<file path="config.mk">
export PLATFORM = ihp-sg13g2
export DESIGN_NAME = quotient_shift_ctrl
export DESIGN_NICKNAME = d
export VERILOG_FILES = /design/src/rtl/quotient_shift_ctrl.sv
export SDC_FILE = /design/constraint.sdc
export NUM_CORES = 1
export LEC_CHECK = 0
export BUFFER_PORTS_ARGS = -buffer_cell sg13g2_buf_2
export CORE_AREA = 18 18 81 84
export CTS_CLUSTER_DIAMETER = 30
export DETAILED_ROUTE_END_ITERATION = 12
export DIE_AREA = 0 0 99 102
export GPL_TIMING_DRIVEN = 1
export PLACE_DENSITY = 0.43
export SKIP_CTS_REPAIR_TIMING = 1
export SLEW_MARGIN = 20
export SYNTH_ARGS = -nofsm -noshare
export SYNTH_HDL_FRONTEND = slang
export SYNTH_SLANG_ARGS = --single-unit
</file>
<file path="constraint.sdc">
create_clock -name i_clk -period 1.09 [get_ports i_clk]
set_input_delay 0.1635 -clock i_clk [delete_from_list [all_inputs] [get_ports i_clk]]
set_output_delay 0.1635 -clock i_clk [all_outputs]
set_load 0.01 [all_outputs]
</file>
<file path="src/rtl/quotient_shift_ctrl.sv">
// ---------------------------------------------------------------------------
// quotient_shift_ctrl : quotient bit accumulator with IDLE/ACCUM/FULL control.
// Optional overflow flag o_ovf enabled by macro QUOT_SHIFT_OVF_EN. Rev 1.0
// ---------------------------------------------------------------------------
`default_nettype none

module quotient_shift_ctrl #(
  parameter int WIDTH     = 4,
  parameter int MSB_FIRST = 1
) (
  input  logic                       i_clk,
  input  logic                       i_rst_n,
  input  logic                       i_clr,
  input  logic                       i_load,
  input  logic [WIDTH-1:0]           i_data,
  input  logic                       i_shift,
  input  logic                       i_qbit,
  output logic [WIDTH-1:0]           o_q,
  output logic [$clog2(WIDTH+1)-1:0] o_cnt,
  output logic                       o_busy,
  output logic                       o_done,
`ifdef QUOT_SHIFT_OVF_EN
  output logic                       o_ovf,
`endif
  output logic                       o_done_pls
);

  localparam int CW = $clog2(WIDTH + 1);

  typedef enum logic [1:0] {
    ST_IDLE  = 2'd0,
    ST_ACCUM = 2'd1,
    ST_FULL  = 2'd2
  } state_t;

  state_t           state_q, state_d;
  logic [WIDTH-1:0] q_q, q_d;
  logic [CW-1:0]    cnt_q, cnt_d;
  logic             busy_q, busy_d;
  logic             done_q, done_d;
  logic             done_pls_q, done_pls_d;
  logic [WIDTH-1:0] w_shifted;
  logic [CW-1:0]    w_cnt_inc;

  generate
    if (MSB_FIRST != 0) begin : g_msb_first
      assign w_shifted = {q_q[WIDTH-2:0], i_qbit};
    end else begin : g_lsb_first
      assign w_shifted = {i_qbit, q_q[WIDTH-1:1]};
    end
  endgenerate

  assign w_cnt_inc = cnt_q + CW'(1);

  always_comb begin
    state_d = state_q;
    q_d     = q_q;
    cnt_d   = cnt_q;
    if (i_clr) begin
      state_d = ST_IDLE;
      q_d     = '0;
      cnt_d   = '0;
    end else if (i_load) begin
      state_d = ST_ACCUM;
      q_d     = i_data;
      cnt_d   = '0;
    end else if (i_shift && (state_q == ST_ACCUM)) begin
      q_d   = w_shifted;
      cnt_d = w_cnt_inc;
      if (w_cnt_inc == CW'(WIDTH)) begin
        state_d = ST_FULL;
      end
    end
    // Status flags are registered copies of the next state, so they change
    // on the same edge that accepts the request.
    busy_d     = (state_d == ST_ACCUM);
    done_d     = (state_d == ST_FULL);
    done_pls_d = (state_d == ST_FULL) && (state_q != ST_FULL);
  end

  always_ff @(posedge i_clk or negedge i_rst_n) begin
    if (!i_rst_n) begin
      state_q    <= ST_IDLE;
      q_q        <= '0;
      cnt_q      <= '0;
      busy_q     <= 1'b0;
      done_q     <= 1'b0;
      done_pls_q <= 1'b0;
    end else begin
      state_q    <= state_d;
      q_q        <= q_d;
      cnt_q      <= cnt_d;
      busy_q     <= busy_d;
      done_q     <= done_d;
      done_pls_q <= done_pls_d;
    end
  end

`ifdef QUOT_SHIFT_OVF_EN
  logic ovf_q, ovf_d;

  // Sticky until reset, clear or load; a shift dropped by priority never sets it.
  always_comb begin
    ovf_d = ovf_q;
    if (i_clr || i_load) begin
      ovf_d = 1'b0;
    end else if (i_shift && (state_q == ST_FULL)) begin
      ovf_d = 1'b1;
    end
  end

  always_ff @(posedge i_clk or negedge i_rst_n) begin
    if (!i_rst_n) begin
      ovf_q <= 1'b0;
    end else begin
      ovf_q <= ovf_d;
    end
  end

  assign o_ovf = ovf_q;
`endif

  assign o_q        = q_q;
  assign o_cnt      = cnt_q;
  assign o_busy     = busy_q;
  assign o_done     = done_q;
  assign o_done_pls = done_pls_q;

endmodule

`default_nettype wire
</file>
<file path="ihp-sg13g2_excerpts/config.mk">
# Excerpt of ihp-sg13g2/config.mk
# The design's config.mk overrides what is set with ?=.
export DONT_USE_CELLS += \
sg13g2_lgcp_1 \
sg13g2_sighold \
sg13g2_slgcp_1 \
sg13g2_dfrbp_2
export IO_PLACER_V ?= Metal2
export IO_PLACER_H ?= Metal3
export CORE_MARGIN ?= 17.5
export PLACE_DENSITY ?= 0.65
export MIN_ROUTING_LAYER    ?= Metal2
export MAX_ROUTING_LAYER    ?= Metal5
</file>
<file path="ihp-sg13g2_excerpts/tech.lef">
# Excerpt of ihp-sg13g2/lef/sg13g2_tech.lef
LAYER Metal2
  TYPE ROUTING ;
  DIRECTION VERTICAL ;
  PITCH 0.48 ;
  WIDTH 0.20 ;
END Metal2
LAYER Metal3
  TYPE ROUTING ;
  DIRECTION HORIZONTAL ;
  PITCH 0.42 ;
  WIDTH 0.20 ;
END Metal3
LAYER Metal4
  TYPE ROUTING ;
  DIRECTION VERTICAL ;
  PITCH 0.48 ;
  WIDTH 0.20 ;
END Metal4
LAYER Metal5
  TYPE ROUTING ;
  DIRECTION HORIZONTAL ;
  PITCH 0.42 ;
  WIDTH 0.20 ;
END Metal5
# Excerpt of ihp-sg13g2/lef/sg13g2_stdcell.lef
SITE CoreSite
  CLASS CORE ;
  SIZE 0.48 BY 3.78 ;
END CoreSite
</file>
<file path="ihp-sg13g2_excerpts/setRC.tcl">
# Excerpt of ihp-sg13g2/setRC.tcl
# Resistance in kohm and capacitance in pF, per um of wire. Final timing uses extracted values instead.
set_layer_rc -layer Metal2 -resistance 2.53519E-03 -capacitance 1.69121E-04
set_layer_rc -layer Metal3 -resistance 1.54329E-03 -capacitance 1.82832E-04
set_layer_rc -layer Metal4 -resistance 6.31424E-04 -capacitance 1.66454E-04
set_layer_rc -layer Metal5 -resistance 6.84051E-04 -capacitance 8.57431E-05
set_wire_rc -signal -resistance 2.07259E-03 -capacitance 1.73072E-04
set_wire_rc -clock -resistance 2.48603E-03 -capacitance 1.44812E-04
</file>
<file path="ihp-sg13g2_excerpts/cells.lib">
/* Excerpt of the cell library that the flow read, with its values unchanged. Cells: for some kinds
   of gate, the type with the most instances after synthesis of the first run. It also covers part
   of the worst setup path after synthesis of the first run. Delay tables are given for some arcs of
   that path, cut to the rows and columns near its slews and loads. The other tables are samples,
   cut to their first index points. Other cells, attributes and tables are omitted. */
/* ihp-sg13g2/lib/sg13g2_stdcell_typ_1p20V_25C.lib */
library (sg13g2_stdcell_typ_1p20V_25C) {
  delay_model : table_lookup;
  capacitive_load_unit (1,pf);
  leakage_power_unit : "1pW";
  time_unit : "1ns";
  voltage_unit : "1V";
  input_threshold_pct_fall : 50;
  input_threshold_pct_rise : 50;
  nom_temperature : 25;
  nom_voltage : 1.2;
  output_threshold_pct_fall : 50;
  output_threshold_pct_rise : 50;
  slew_lower_threshold_pct_fall : 20;
  slew_lower_threshold_pct_rise : 20;
  slew_upper_threshold_pct_fall : 80;
  slew_upper_threshold_pct_rise : 80;
  operating_conditions (sg13g2_stdcell_typ_1p20V_25C) {
    process : 1;
    temperature : 25;
    voltage : 1.2;
  }
  lu_table_template (TIMING_DELAY_7x7ds1) {
    variable_1 : input_net_transition;
    variable_2 : total_output_net_capacitance;
  }
  power_lut_template (passive_POWER_7x1ds1) {
    variable_1 : input_transition_time;
  }
  cell (sg13g2_a21oi_1) {
    area : 9.072;
    cell_leakage_power : 114.477;
    pin (Y) {
      direction : "output";
      function : "!((A1*A2)+B1)";
      timing () {
        related_pin : "A2";
        timing_sense : negative_unate;
        timing_type : combinational;
        cell_rise (TIMING_DELAY_7x7ds1) {
          index_1 ("0.0186, 0.0966");
          index_2 ("0.001, 0.0234, 0.039");
          values ( \
            "0.0549455, 0.186451, 0.276798", \
            "0.0831245, 0.219637, 0.310125" \
          );
        }
      }
    }
    pin (A1) {
      direction : "input";
      capacitance : 0.00301392;
    }
    pin (A2) {
      direction : "input";
      capacitance : 0.00304949;
    }
    pin (B1) {
      direction : "input";
      capacitance : 0.00287829;
    }
  }
  cell (sg13g2_buf_4) {
    area : 14.5152;
    pin (X) {
      direction : "output";
      function : "A";
      timing () {
        related_pin : "A";
        timing_sense : positive_unate;
        timing_type : combinational;
        cell_fall (TIMING_DELAY_7x7ds1) {
          index_1 ("0.0186, 0.0966, 0.174");
          index_2 ("0.001, 0.0936");
          values ( \
            "0.0624446, 0.126646", \
            "0.0998451, 0.165055", \
            "0.124525, 0.191821" \
          );
        }
      }
    }
    pin (A) {
      direction : "input";
      capacitance : 0.00370215;
    }
  }
  cell (sg13g2_dfrbpq_1) {
    area : 48.9888;
    cell_leakage_power : 510.516;
    pin (Q) {
      direction : "output";
      function : "IQ";
      timing () {
        related_pin : "CLK";
        timing_sense : non_unate;
        timing_type : rising_edge;
        cell_rise (TIMING_DELAY_7x7ds1) {
          index_1 ("0.0186, 0.0966");
          index_2 ("0.001, 0.0234");
          values ( \
            "0.156312, 0.221556", \
            "0.193883, 0.259702" \
          );
        }
      }
    }
    pin (CLK) {
      direction : "input";
      capacitance : 0.00276968;
      internal_power () {
        rise_power (passive_POWER_7x1ds1) {
          index_1 ("0.0186, 0.0966, 0.174");
          values ( \
            "0.0110468, 0.0106605, 0.0106869" \
          );
        }
      }
    }
    pin (D) {
      direction : "input";
      capacitance : 0.00141962;
    }
    pin (RESET_B) {
      direction : "input";
      capacitance : 0.00508666;
    }
    ff (IQ,IQN) {
      clear : "RESET_B'";
      clocked_on : "CLK";
      next_state : "D";
    }
  }
  cell (sg13g2_nand3b_1) {
    area : 12.7008;
    pin (Y) {
      direction : "output";
      function : "!(!A_N*B*C)";
      timing () {
        related_pin : "B";
        timing_sense : negative_unate;
        timing_type : combinational;
        cell_fall (TIMING_DELAY_7x7ds1) {
          index_1 ("0.0186, 0.0966");
          index_2 ("0.001, 0.0234, 0.039");
          values ( \
            "0.0562315, 0.19242, 0.285745", \
            "0.0810279, 0.225939, 0.319727" \
          );
        }
      }
    }
    pin (A_N) {
      direction : "input";
      capacitance : 0.00222256;
    }
    pin (B) {
      direction : "input";
      capacitance : 0.00297309;
    }
    pin (C) {
      direction : "input";
      capacitance : 0.00298984;
    }
  }
  cell (sg13g2_nor2_1) {
    area : 7.2576;
    cell_leakage_power : 82.9235;
    pin (Y) {
      direction : "output";
      function : "!(A+B)";
    }
    pin (A) {
      direction : "input";
      capacitance : 0.00304068;
    }
    pin (B) {
      direction : "input";
      capacitance : 0.00291906;
    }
  }
  cell (sg13g2_o21ai_1) {
    area : 9.072;
    cell_leakage_power : 126.64;
    pin (Y) {
      direction : "output";
      function : "!((A1+A2)*B1)";
    }
    pin (A1) {
      direction : "input";
      capacitance : 0.00337155;
    }
    pin (A2) {
      direction : "input";
      capacitance : 0.0033406;
    }
    pin (B1) {
      direction : "input";
      capacitance : 0.00320963;
    }
  }
  cell (sg13g2_or2_2) {
    area : 10.8864;
    pin (X) {
      direction : "output";
      function : "(A+B)";
      timing () {
        related_pin : "A";
        timing_sense : positive_unate;
        timing_type : combinational;
        cell_fall (TIMING_DELAY_7x7ds1) {
          index_1 ("0.0186, 0.0966");
          index_2 ("0.001, 0.0468");
          values ( \
            "0.120569, 0.199018", \
            "0.151225, 0.230196" \
          );
        }
      }
    }
    pin (A) {
      direction : "input";
      capacitance : 0.00245609;
    }
    pin (B) {
      direction : "input";
      capacitance : 0.00228363;
    }
  }
}
</file>
; Word level (Yosys, flattened, before mapping)
; Index checks and enable logic that the tools add are counted.
[totals]
elab_cells = 25
regBits = 12
out_inout_bits = 10
in_bits = 10
[classes]
n_eq_ne = 5
n_reduce_logical = 3
n_mux = 10
add_sub_neg = 1
[op_table]
columns = operator, n
row1 = $mux W4, 3
row2 = $mux W3, 3
row3 = $mux W2, 4
row4 = $eq A2 B1 Y1 const B, 2
row5 = $add A3 B1 Y3 const B, 1
row6 = $eq A3 B3 Y1 const B, 1
row7 = $reduce_bool A3 Y1, 1
row8 = $eq A2 B2 Y1 const B, 1
row9 = $logic_and A1 B1 Y1, 2
row10 = $ne A2 B2 Y1 const B, 1

; Longest topological paths before layout
; Gate-level depths: netlist of the first run.
[logic_depth]
word_depth = 8
ltp_mapped = 4
depth_no_buf = 3

; Worst setup path before layout of the first run
; OpenSTA, ideal clock, no wires.
[synth_path]
path_kind = reg-to-reg
from = reg state_q[0]
to = reg state_q[1]
synth_period_minus_slack_ns = 0.760
t_arrival_ns = 0.636
n_path_buf = 1
setup_slack_ns = 0.330
setup_time_ns = 0.124
required_ns = 0.966
stages_incl_launch_ff = 5
path_cell_list = dfrbpq_1 -> nand3b_1 -> buf_4 -> or2_2 -> a21oi_1
[synth_via]
elab_chain_len = 5
[synth_lines]
columns = item, line_no
row1 = start: declaration, 36  ; state_t state_q, state_d;
row2 = start signal: assignment, 90  ; state_q <= state_d;
row3 = $eq A2 B1 Y1, 67  ; end else if (i_shift && (state_q == ST_ACCUM)) begin
row4 = $logic_and A1 B1 Y1, 67
row5 = $mux W2, 67
row6 = $mux W2, 63  ; end else if (i_load) begin
row7 = $mux W2, 59  ; if (i_clr) begin
row8 = named net state_d[1], 36
; The timed path passes the listed nets, and every way through them passes these cells.
; A chain may end at the register's enable or synchronous reset.

; Worst setup path after layout of the first run
; Ends and elaborated chain as after synthesis.

; Cells and area after synthesis of the first run, for the excerpt's cell types
[synth_cell_usage]
columns = cell, n, total_area_um2
row1 = dfrbpq_1, 12, 587.9
row2 = nor2_1, 7, 50.8
row3 = a21oi_1, 4, 36.3
row4 = o21ai_1, 4, 36.3
row5 = nand3b_1, 3, 38.1
row6 = buf_4, 1, 14.5
row7 = or2_2, 1, 10.9
row8 = types not in the excerpt (15), 24, 275.8
row9 = all cells, 56, 1050.5

; Cell delays on the worst setup path before layout of the first run
; OpenSTA, ideal clock, no wires.
[synth_launch]
path_kind = reg-to-reg
launch_clk_at_ns = 0.0000
[synth_arcs]
columns = cell, pins, edge_in_out, input_transition_ns, load_pF, cell_delay_ns
row1 = dfrbpq_1, CLK to Q, rise to rise, 0.0000, 0.0116, 0.1781
row2 = nand3b_1, B to Y, rise to fall, 0.0577, 0.0085, 0.1160
row3 = buf_4, A to X, fall to fall, 0.0996, 0.0347, 0.1246
row4 = or2_2, A to X, fall to fall, 0.0431, 0.0122, 0.1493
row5 = a21oi_1, A2 to Y, fall to rise, 0.0471, 0.0014, 0.0677
[synth_path_end]
t_arrival_ns = 0.6357
required_ns = 0.9657
setup_slack_ns = 0.3300

==> metrics.txt, run 1 <==
# TYPE chip_impl_metric gauge
chip_impl_metric{name="ctsHtreeMaxLevel",unit=""} 1
chip_impl_metric{name="fp.coreArea",unit="mm²"} 0.004010
chip_impl_metric{name="total_global_route_track_usage",unit="%"} 2.816
chip_impl_metric{name="largest_net_degree_at_the_start_of_global_routing",unit=""} 9
chip_impl_metric{name="nets",unit=""} 91
chip_impl_metric{name="synth_net_count",unit=""} 66
chip_impl_metric{name="grt_antenna_before_repair",unit=""} 0
chip_impl_info{name="worstReg2RegEnd",value="state_q[1]$_DFF_PN0_"} 1
chip_impl_metric{name="ys.warnings.count",unit=""} 1
chip_impl_metric{name="count_of_maximum_capacitance_violations",unit=""} 0
chip_impl_info{name="yosys.cell_count.top_type",value="dfrbpq_1"} 1
chip_impl_metric{name="reg2reg_depth",unit=""} 4
chip_impl_info{name="synth_top_cells_by_area",value="dfrbpq_1 (56%), nor2_1 (4.8%), nand3b_1 (3.6%), a21oi_1 (3.5%), mux2_1 (3.5%)"} 1
chip_impl_info{name="netlist_top_cells_count",value="dfrbpq_1 (12), nor2_1 (7), a21oi_1 (4), nor2b_1 (4), o21ai_1 (4)"} 1
chip_impl_metric{name="initial_core_util",unit="%"} 26.20
chip_impl_metric{name="preCtsSetupSlack",unit="ns"} 0.2265
chip_impl_metric{name="metal3WireLength",unit="µm"} 757
chip_impl_metric{name="syn-instance-count",unit=""} 56
chip_impl_metric{name="synthDominantCellAreaShare",unit="%"} 55.96
chip_impl_metric{name="postLayoutCoreUtil",unit="%"} 30.77
chip_impl_metric{name="drive_above_1_share",unit="%"} 32.91
chip_impl_info{name="grt.busiest_layer",value="Metal2"} 1
chip_impl_metric{name="gr-total-overflow",unit=""} 0
chip_impl_metric{name="power.static_leakage",unit="µW"} 0.1768
chip_impl_metric{name="max-slew-margin-rel",unit="%"} 92.85
chip_impl_metric{name="regArea",unit="µm²"} 587.9
chip_impl_metric{name="placement_rows",unit=""} 17
chip_impl_metric{name="share_of_synthesized_area_occupied_by_flip_flops_and_latches",unit="%"} 55.96
chip_impl_metric{name="detailed_place_hpwl",unit="mm"} 1.495
chip_impl_metric{name="drt_iter0_drc",unit=""} 17
chip_impl_info{name="worstHoldStart",value="i_data[1]"} 1
chip_impl_metric{name="crit_required",unit="ns"} 1.13
chip_impl_metric{name="postSynthRegisterBits",unit=""} 12
chip_impl_metric{name="timing.final.crit_share",unit="%"} 79.31
chip_impl_metric{name="ir_worst_vdd",unit="mV"} 3.477
chip_impl_metric{name="final.setup.worst_slack",unit="ns"} 0.2255
chip_impl_metric{name="power.share.sequential",unit="%"} 73.4
chip_impl_metric{name="well_tap_count",unit=""} 0
chip_impl_metric{name="layout.cells.non_filler",unit=""} 79
chip_impl_metric{name="multi_input_comb_area",unit="µm²"} 406.4
chip_impl_metric{name="critical_path.max_fanout",unit=""} 6
chip_impl_metric{name="antennaDiodeCount",unit=""} 0
chip_impl_info{name="synthFlopType",value="dfrbpq_1"} 1
chip_impl_info{name="cp-start-kind",value="register"} 1
chip_impl_metric{name="timing.critical_path.slowest_cell_delay",unit="ns"} 0.22
chip_impl_metric{name="min_delay_path_depth",unit=""} 3
chip_impl_metric{name="final_hold_viol_count",unit=""} 0
chip_impl_info{name="crit_slowest_cell",value="dfrbpq_1"} 1
chip_impl_info{name="synth_top_area_cell",value="dfrbpq_1"} 1
chip_impl_metric{name="final_period_minus_worst_setup_slack",unit="ns"} 0.8645
chip_impl_metric{name="fmax",unit="MHz"} 1157
chip_impl_metric{name="drt_first_pass_iters",unit=""} 2
chip_impl_metric{name="p_comb_share",unit="%"} 9.7
chip_impl_metric{name="metal2_length",unit="mm"} 1.091
chip_impl_metric{name="numCtsBuffers",unit=""} 3
chip_impl_metric{name="final_setup_fails",unit=""} 0
chip_impl_metric{name="maximum_clock_skew_at_final_layout",unit="ns"} 0.002151
chip_impl_metric{name="synthesis.area_per_instance",unit="µm²"} 18.76
chip_impl_metric{name="worst_hold_slack",unit="ns"} 0.1696
chip_impl_metric{name="yosys.cell_types.count",unit=""} 22
chip_impl_info{name="min_to",value="o_q[1]$_DFFE_PN0P_"} 1
chip_impl_metric{name="buffers_added_on_ports",unit=""} 19
chip_impl_metric{name="die_h",unit="µm"} 102
chip_impl_info{name="status",value="completed"} 1
chip_impl_metric{name="dp_cells",unit=""} 76
chip_impl_metric{name="grt_pass1_vias",unit=""} 482
chip_impl_metric{name="power_switching_share",unit="%"} 15.73
chip_impl_info{name="regToRegStartpoint",value="state_q[0]$_DFF_PN0_"} 1
chip_impl_metric{name="ioPinCount",unit=""} 20
chip_impl_metric{name="via_count",unit=""} 424
chip_impl_info{name="critPathCaptureType",value="register"} 1
chip_impl_metric{name="metal2_layer_usage_reported_by_global_route",unit="%"} 7.710
chip_impl_metric{name="clock_tree.buffer_depth",unit=""} 2
chip_impl_metric{name="fill_cell_total_of_the_finished_layout",unit=""} 283
chip_impl_metric{name="average_wire_per_standard_cell",unit="µm"} 23.41
chip_impl_metric{name="route.metal4.wl",unit="µm"} 0
chip_impl_metric{name="switchingPower",unit="µW"} 132.4
chip_impl_metric{name="route.detailed.drc",unit=""} 0
chip_impl_metric{name="grt_first_pass_wirelength",unit="mm"} 3.009
chip_impl_info{name="timing.critical_path.cells",value="nand3b_1, buf_1, or2_2, a21oi_1"} 1
chip_impl_info{name="cts.root.buffer_cell",value="buf_2"} 1
chip_impl_metric{name="powerDensity",unit="mW/mm²"} 682.0
chip_impl_metric{name="synthesis.area",unit="mm²"} 0.001051
chip_impl_metric{name="fin_setup_tns",unit="ns"} 0
chip_impl_metric{name="flow.area_growth_from_synthesis",unit="%"} 17.44
chip_impl_metric{name="pwr-share-clk",unit="%"} 16.9
chip_impl_metric{name="tightest_slew",unit="ns"} 0.1794
chip_impl_info{name="rsz0062_at_grt",value="no"} 1
chip_impl_metric{name="reg2reg_setup_slack",unit="ns"} 0.23
chip_impl_info{name="hp-class",value="primary input to register"} 1
chip_impl_metric{name="clk-insertion-delay-late",unit="ns"} 0.17
chip_impl_metric{name="drv_fanout",unit=""} 0
chip_impl_metric{name="cp.arrival",unit="ns"} 0.91
chip_impl_metric{name="metal3_usage",unit="%"} 3.939
chip_impl_metric{name="design.die.area",unit="mm²"} 0.01010
chip_impl_metric{name="timing.final.max_slew_violations",unit=""} 0
chip_impl_metric{name="die_w",unit="µm"} 99
chip_impl_metric{name="drtAntennaViolNets",unit=""} 0
chip_impl_metric{name="cts_sinks",unit=""} 12
chip_impl_metric{name="routed_wl",unit="mm"} 1.849
chip_impl_info{name="tritoncts_clock_tree",value="done"} 1
chip_impl_info{name="crit_type",value="register to register"} 1
chip_impl_metric{name="use_metal4",unit="%"} 0
chip_impl_metric{name="clk_transition_reported_paths",unit="ns"} 0.06
chip_impl_metric{name="internal_power",unit="µW"} 708.9
chip_impl_metric{name="gp_routability_congestion",unit=""} 0.4920
chip_impl_metric{name="post_drt_via_cell_ratio",unit=""} 5.367
==> power by group through the flow <==
stage          logic [µW]  clock network [µW]  registers (µW)
2_1_floorplan        46.1                   0             632
4_1_cts              83.2                 151             617
3_3_place_gp         83.5                   0             629
3_5_place_dp         82.8                   0             630
5_1_grt              91.1                 169             617
6_report             81.3                 142             618
==> placed cells by master (no fill, tap or decap), types with 3 or more instances in the layout <==
cell / n
a21oi_1: 4
buf_1: 4
buf_2: 22
dfrbpq_1: 12
nand2b_1: 3
nand3b_1: 3
nor2_1: 7
nor2b_1: 4
o21ai_1: 4
==> per-layer routing <==
| metal | part of all wire [%] | up-vias |
|---|---|---|
| Metal5 | 0 | - |
| Metal4 | 0 | 0 |
| Metal3 | 41 | 0 |
| Metal2 | 59 | 181 |
| Metal1 | - | 243 |
==> worst max-delay path by stage <==
stage,end,start,cells past startpoint
floorplan,state_q[1]$_DFF_PN0_,state_q[0]$_DFF_PN0_,4
CTS,state_q[1]$_DFF_PN0_,state_q[0]$_DFF_PN0_,4
finish,state_q[1]$_DFF_PN0_,state_q[0]$_DFF_PN0_,4
global route,o_q[1]$_DFFE_PN0P_,state_q[0]$_DFF_PN0_,4
global placement,state_q[1]$_DFF_PN0_,i_shift,5
detailed placement,state_q[1]$_DFF_PN0_,i_shift,5
==> through the flow <==
stage          total power [µW]  cell area (µm²)
6_report                  841.5             1234
5_1_grt                   877.1             1234
4_1_cts                   851.5             1234
3_5_place_dp              712.3             1207
3_3_place_gp              712.4             1207
2_1_floorplan             677.8             1051
==> kinds of logic after synthesis <==
kind of cell / synth area share, %
multiplexers: 5.354
buffers and inverters: 5.354
flip-flops: 55.96
XOR/XNOR: 1.382
AO/OA/AOI/OAI: 6.908
AND/OR/NAND/NOR: 25.04
==> state kept, by name (all words and copies together), names as in the netlist <==
name        count
o_cnt           3
o_busy          1
o_q             4
o_done_pls      1
o_done          1
state_q         2
==> worst max-delay path: cells and delay by family (launching register included) <==
kind | cells | cell delay [ns]
simple gates | 2 | 0.29
compound gates | 1 | 0.08
buf+inv | 1 | 0.15
flops | 1 | 0.22
==> final cells by class <==
type	count	share of cell area, %
Sequential cell	12	47.65
Inverter	2	0.8824
Timing Repair Buffer	23	16.32
Multi-Input combinational cell	39	32.94
Clock buffer	3	2.206
Power figures use the tool's default switching activity.
==> run 2: changes to the inputs <==
Clock period 1.09 ns to 0.8 ns, I/O delays scaled along.
==> metrics.txt, run 2 (synthesis gave the netlist of run 1 again) <==
# TYPE chip_impl_metric gauge
chip_impl_metric{name="final_setup_fails",unit=""} 0
chip_impl_metric{name="post_drt_via_cell_ratio",unit=""} 5.506
chip_impl_info{name="rsz0062_at_grt",value="yes"} 1
chip_impl_metric{name="nets",unit=""} 97
chip_impl_metric{name="flow.area_growth_from_synthesis",unit="%"} 27.29
chip_impl_info{name="layout.cells.most_common",value="buf_2"} 1
chip_impl_metric{name="average_wire_per_standard_cell",unit="µm"} 23.15
chip_impl_metric{name="maximum_clock_skew_at_final_layout",unit="ns"} 0.005234
chip_impl_metric{name="via_count",unit=""} 468
chip_impl_metric{name="gr-total-overflow",unit=""} 0
chip_impl_metric{name="max-slew-margin-rel",unit="%"} 94.99
chip_impl_metric{name="route.detailed.drc",unit=""} 0
chip_impl_metric{name="initial_core_util",unit="%"} 26.20
chip_impl_metric{name="final_period_minus_worst_setup_slack",unit="ns"} 0.7782
chip_impl_metric{name="drv_fanout",unit=""} 0
chip_impl_metric{name="ctsHtreeMaxLevel",unit=""} 1
chip_impl_metric{name="placement_rows",unit=""} 17
chip_impl_metric{name="p_total",unit="µW"} 1173
chip_impl_metric{name="drt_first_pass_iters",unit=""} 2
chip_impl_metric{name="cts_sinks",unit=""} 12
chip_impl_metric{name="drtAntennaViolNets",unit=""} 0
chip_impl_metric{name="die_h",unit="µm"} 102
chip_impl_metric{name="critical_path.max_fanout",unit=""} 5
chip_impl_info{name="tritoncts_clock_tree",value="done"} 1
chip_impl_info{name="hp-class",value="primary input to register"} 1
chip_impl_info{name="cp-start-kind",value="register"} 1
chip_impl_info{name="layout_common_cells",value="buf_2 (23), dfrbpq_1 (12), nor2_1 (6), buf_1 (6)"} 1
chip_impl_metric{name="largest_net_degree_at_the_start_of_global_routing",unit=""} 9
chip_impl_metric{name="fmax",unit="MHz"} 1285
chip_impl_metric{name="timing.final.crit_share",unit="%"} 97.27
chip_impl_metric{name="postLayoutCoreUtil",unit="%"} 33.35
chip_impl_metric{name="ir_worst_vdd",unit="mV"} 2.379
chip_impl_metric{name="gp_routability_congestion",unit=""} 0.4838
chip_impl_metric{name="grt_antenna_before_repair",unit=""} 0
chip_impl_metric{name="clk_transition_reported_paths",unit="ns"} 0.07
chip_impl_metric{name="grt_pass1_vias",unit=""} 484
chip_impl_info{name="status",value="completed"} 1
chip_impl_metric{name="detailed_place_hpwl",unit="mm"} 1.520
chip_impl_metric{name="design.die.area",unit="mm²"} 0.01010
chip_impl_metric{name="timing.final.max_slew_violations",unit=""} 0
chip_impl_metric{name="buffers_added_on_ports",unit=""} 19
chip_impl_metric{name="ioPinCount",unit=""} 20
chip_impl_metric{name="routed_wl",unit="mm"} 1.968
chip_impl_metric{name="crit_required",unit="ns"} 0.85
chip_impl_info{name="cts.root.buffer_cell",value="buf_2"} 1
chip_impl_metric{name="powerDensity",unit="mW/mm²"} 877.5
chip_impl_metric{name="antennaDiodeCount",unit=""} 0
chip_impl_metric{name="well_tap_count",unit=""} 0
chip_impl_metric{name="clk-insertion-delay-late",unit="ns"} 0.17
chip_impl_info{name="crit_type",value="register to register"} 1
chip_impl_metric{name="cp.arrival",unit="ns"} 0.83
chip_impl_metric{name="numCtsBuffers",unit=""} 3
chip_impl_metric{name="fp.coreArea",unit="mm²"} 0.004010
chip_impl_metric{name="grt_first_pass_wirelength",unit="mm"} 3.067
chip_impl_metric{name="total_global_route_track_usage",unit="%"} 2.858
chip_impl_metric{name="tightest_slew",unit="ns"} 0.1257
chip_impl_info{name="critPathCaptureType",value="register"} 1
chip_impl_metric{name="largest_register_ffs",unit=""} 4
chip_impl_metric{name="drive_above_1_share",unit="%"} 40.00
chip_impl_metric{name="drt_iter0_drc",unit=""} 17
chip_impl_metric{name="clock_tree.buffer_depth",unit=""} 2
chip_impl_metric{name="die_w",unit="µm"} 99
chip_impl_metric{name="power.static_leakage",unit="µW"} 0.1698
chip_impl_metric{name="final_hold_viol_count",unit=""} 0
chip_impl_metric{name="fin_setup_tns",unit="ns"} 0
chip_impl_metric{name="count_of_maximum_capacitance_violations",unit=""} 0
[run 2: power breakdown]
group	total [µW]	switching [µW]	internal (µW)
sequential	839	7.52	832
combinational	131	60.3	70.7
clock	203	127	75.4
[run 2: final cells by class]
cell class	instances	area, µm²
Timing Repair Buffer	29	277.6
Multi-Input combinational cell	39	433.6
Sequential cell	12	587.9
Inverter	2	10.89
Fill cell	282	2673
Clock buffer	3	27.22
[run 2: per-layer routing]
layer	vias to the layer above	global-route usage, %	routed length [µm]
Metal2	208	7.804	1117
Metal3	4	4.013	833
Metal1	256	-	-
Metal5	-	0	0
Metal4	0	0	16
[run 2: stage by stage]
step,worst slack (ns),hold slack [ns],instance area [µm²],std cells
after global routing,-0.02275,0.1280,1337,85
after floorplan,0.04001,0.1763,1051,56
final,0.02185,0.1431,1337,85
after detailed placement,0.01267,0.2987,1256,79
after CTS,-0.01351,0.1088,1283,82
after global placement,0.02810,0.3024,1256,79
[run 2: worst max-delay path, stage by stage, from the launching register on]
cell and delay (ns):
dfrbpq_1 0.19, nand3b_1 0.13, buf_4 0.11, or2_2 0.15
a21oi_2 0.07
[run 2: final timing paths]
kind                                 startpoint              endpoint  slack, ns  depth (start not counted)
min reg2reg                o_cnt[2]$_DFFE_PN0P_  o_cnt[2]$_DFFE_PN0P_       0.34                          2
max in group asynchronous               i_rst_n  o_cnt[2]$_DFFE_PN0P_       0.44                          2
max                        state_q[1]$_DFF_PN0_  state_q[1]$_DFF_PN0_       0.02                          4
max reg2reg                state_q[1]$_DFF_PN0_  state_q[1]$_DFF_PN0_       0.02                          4
min in group asynchronous               i_rst_n      o_done$_DFF_PN0_       0.19                          1
min                                   i_data[3]    o_q[3]$_DFFE_PN0P_       0.14                          3
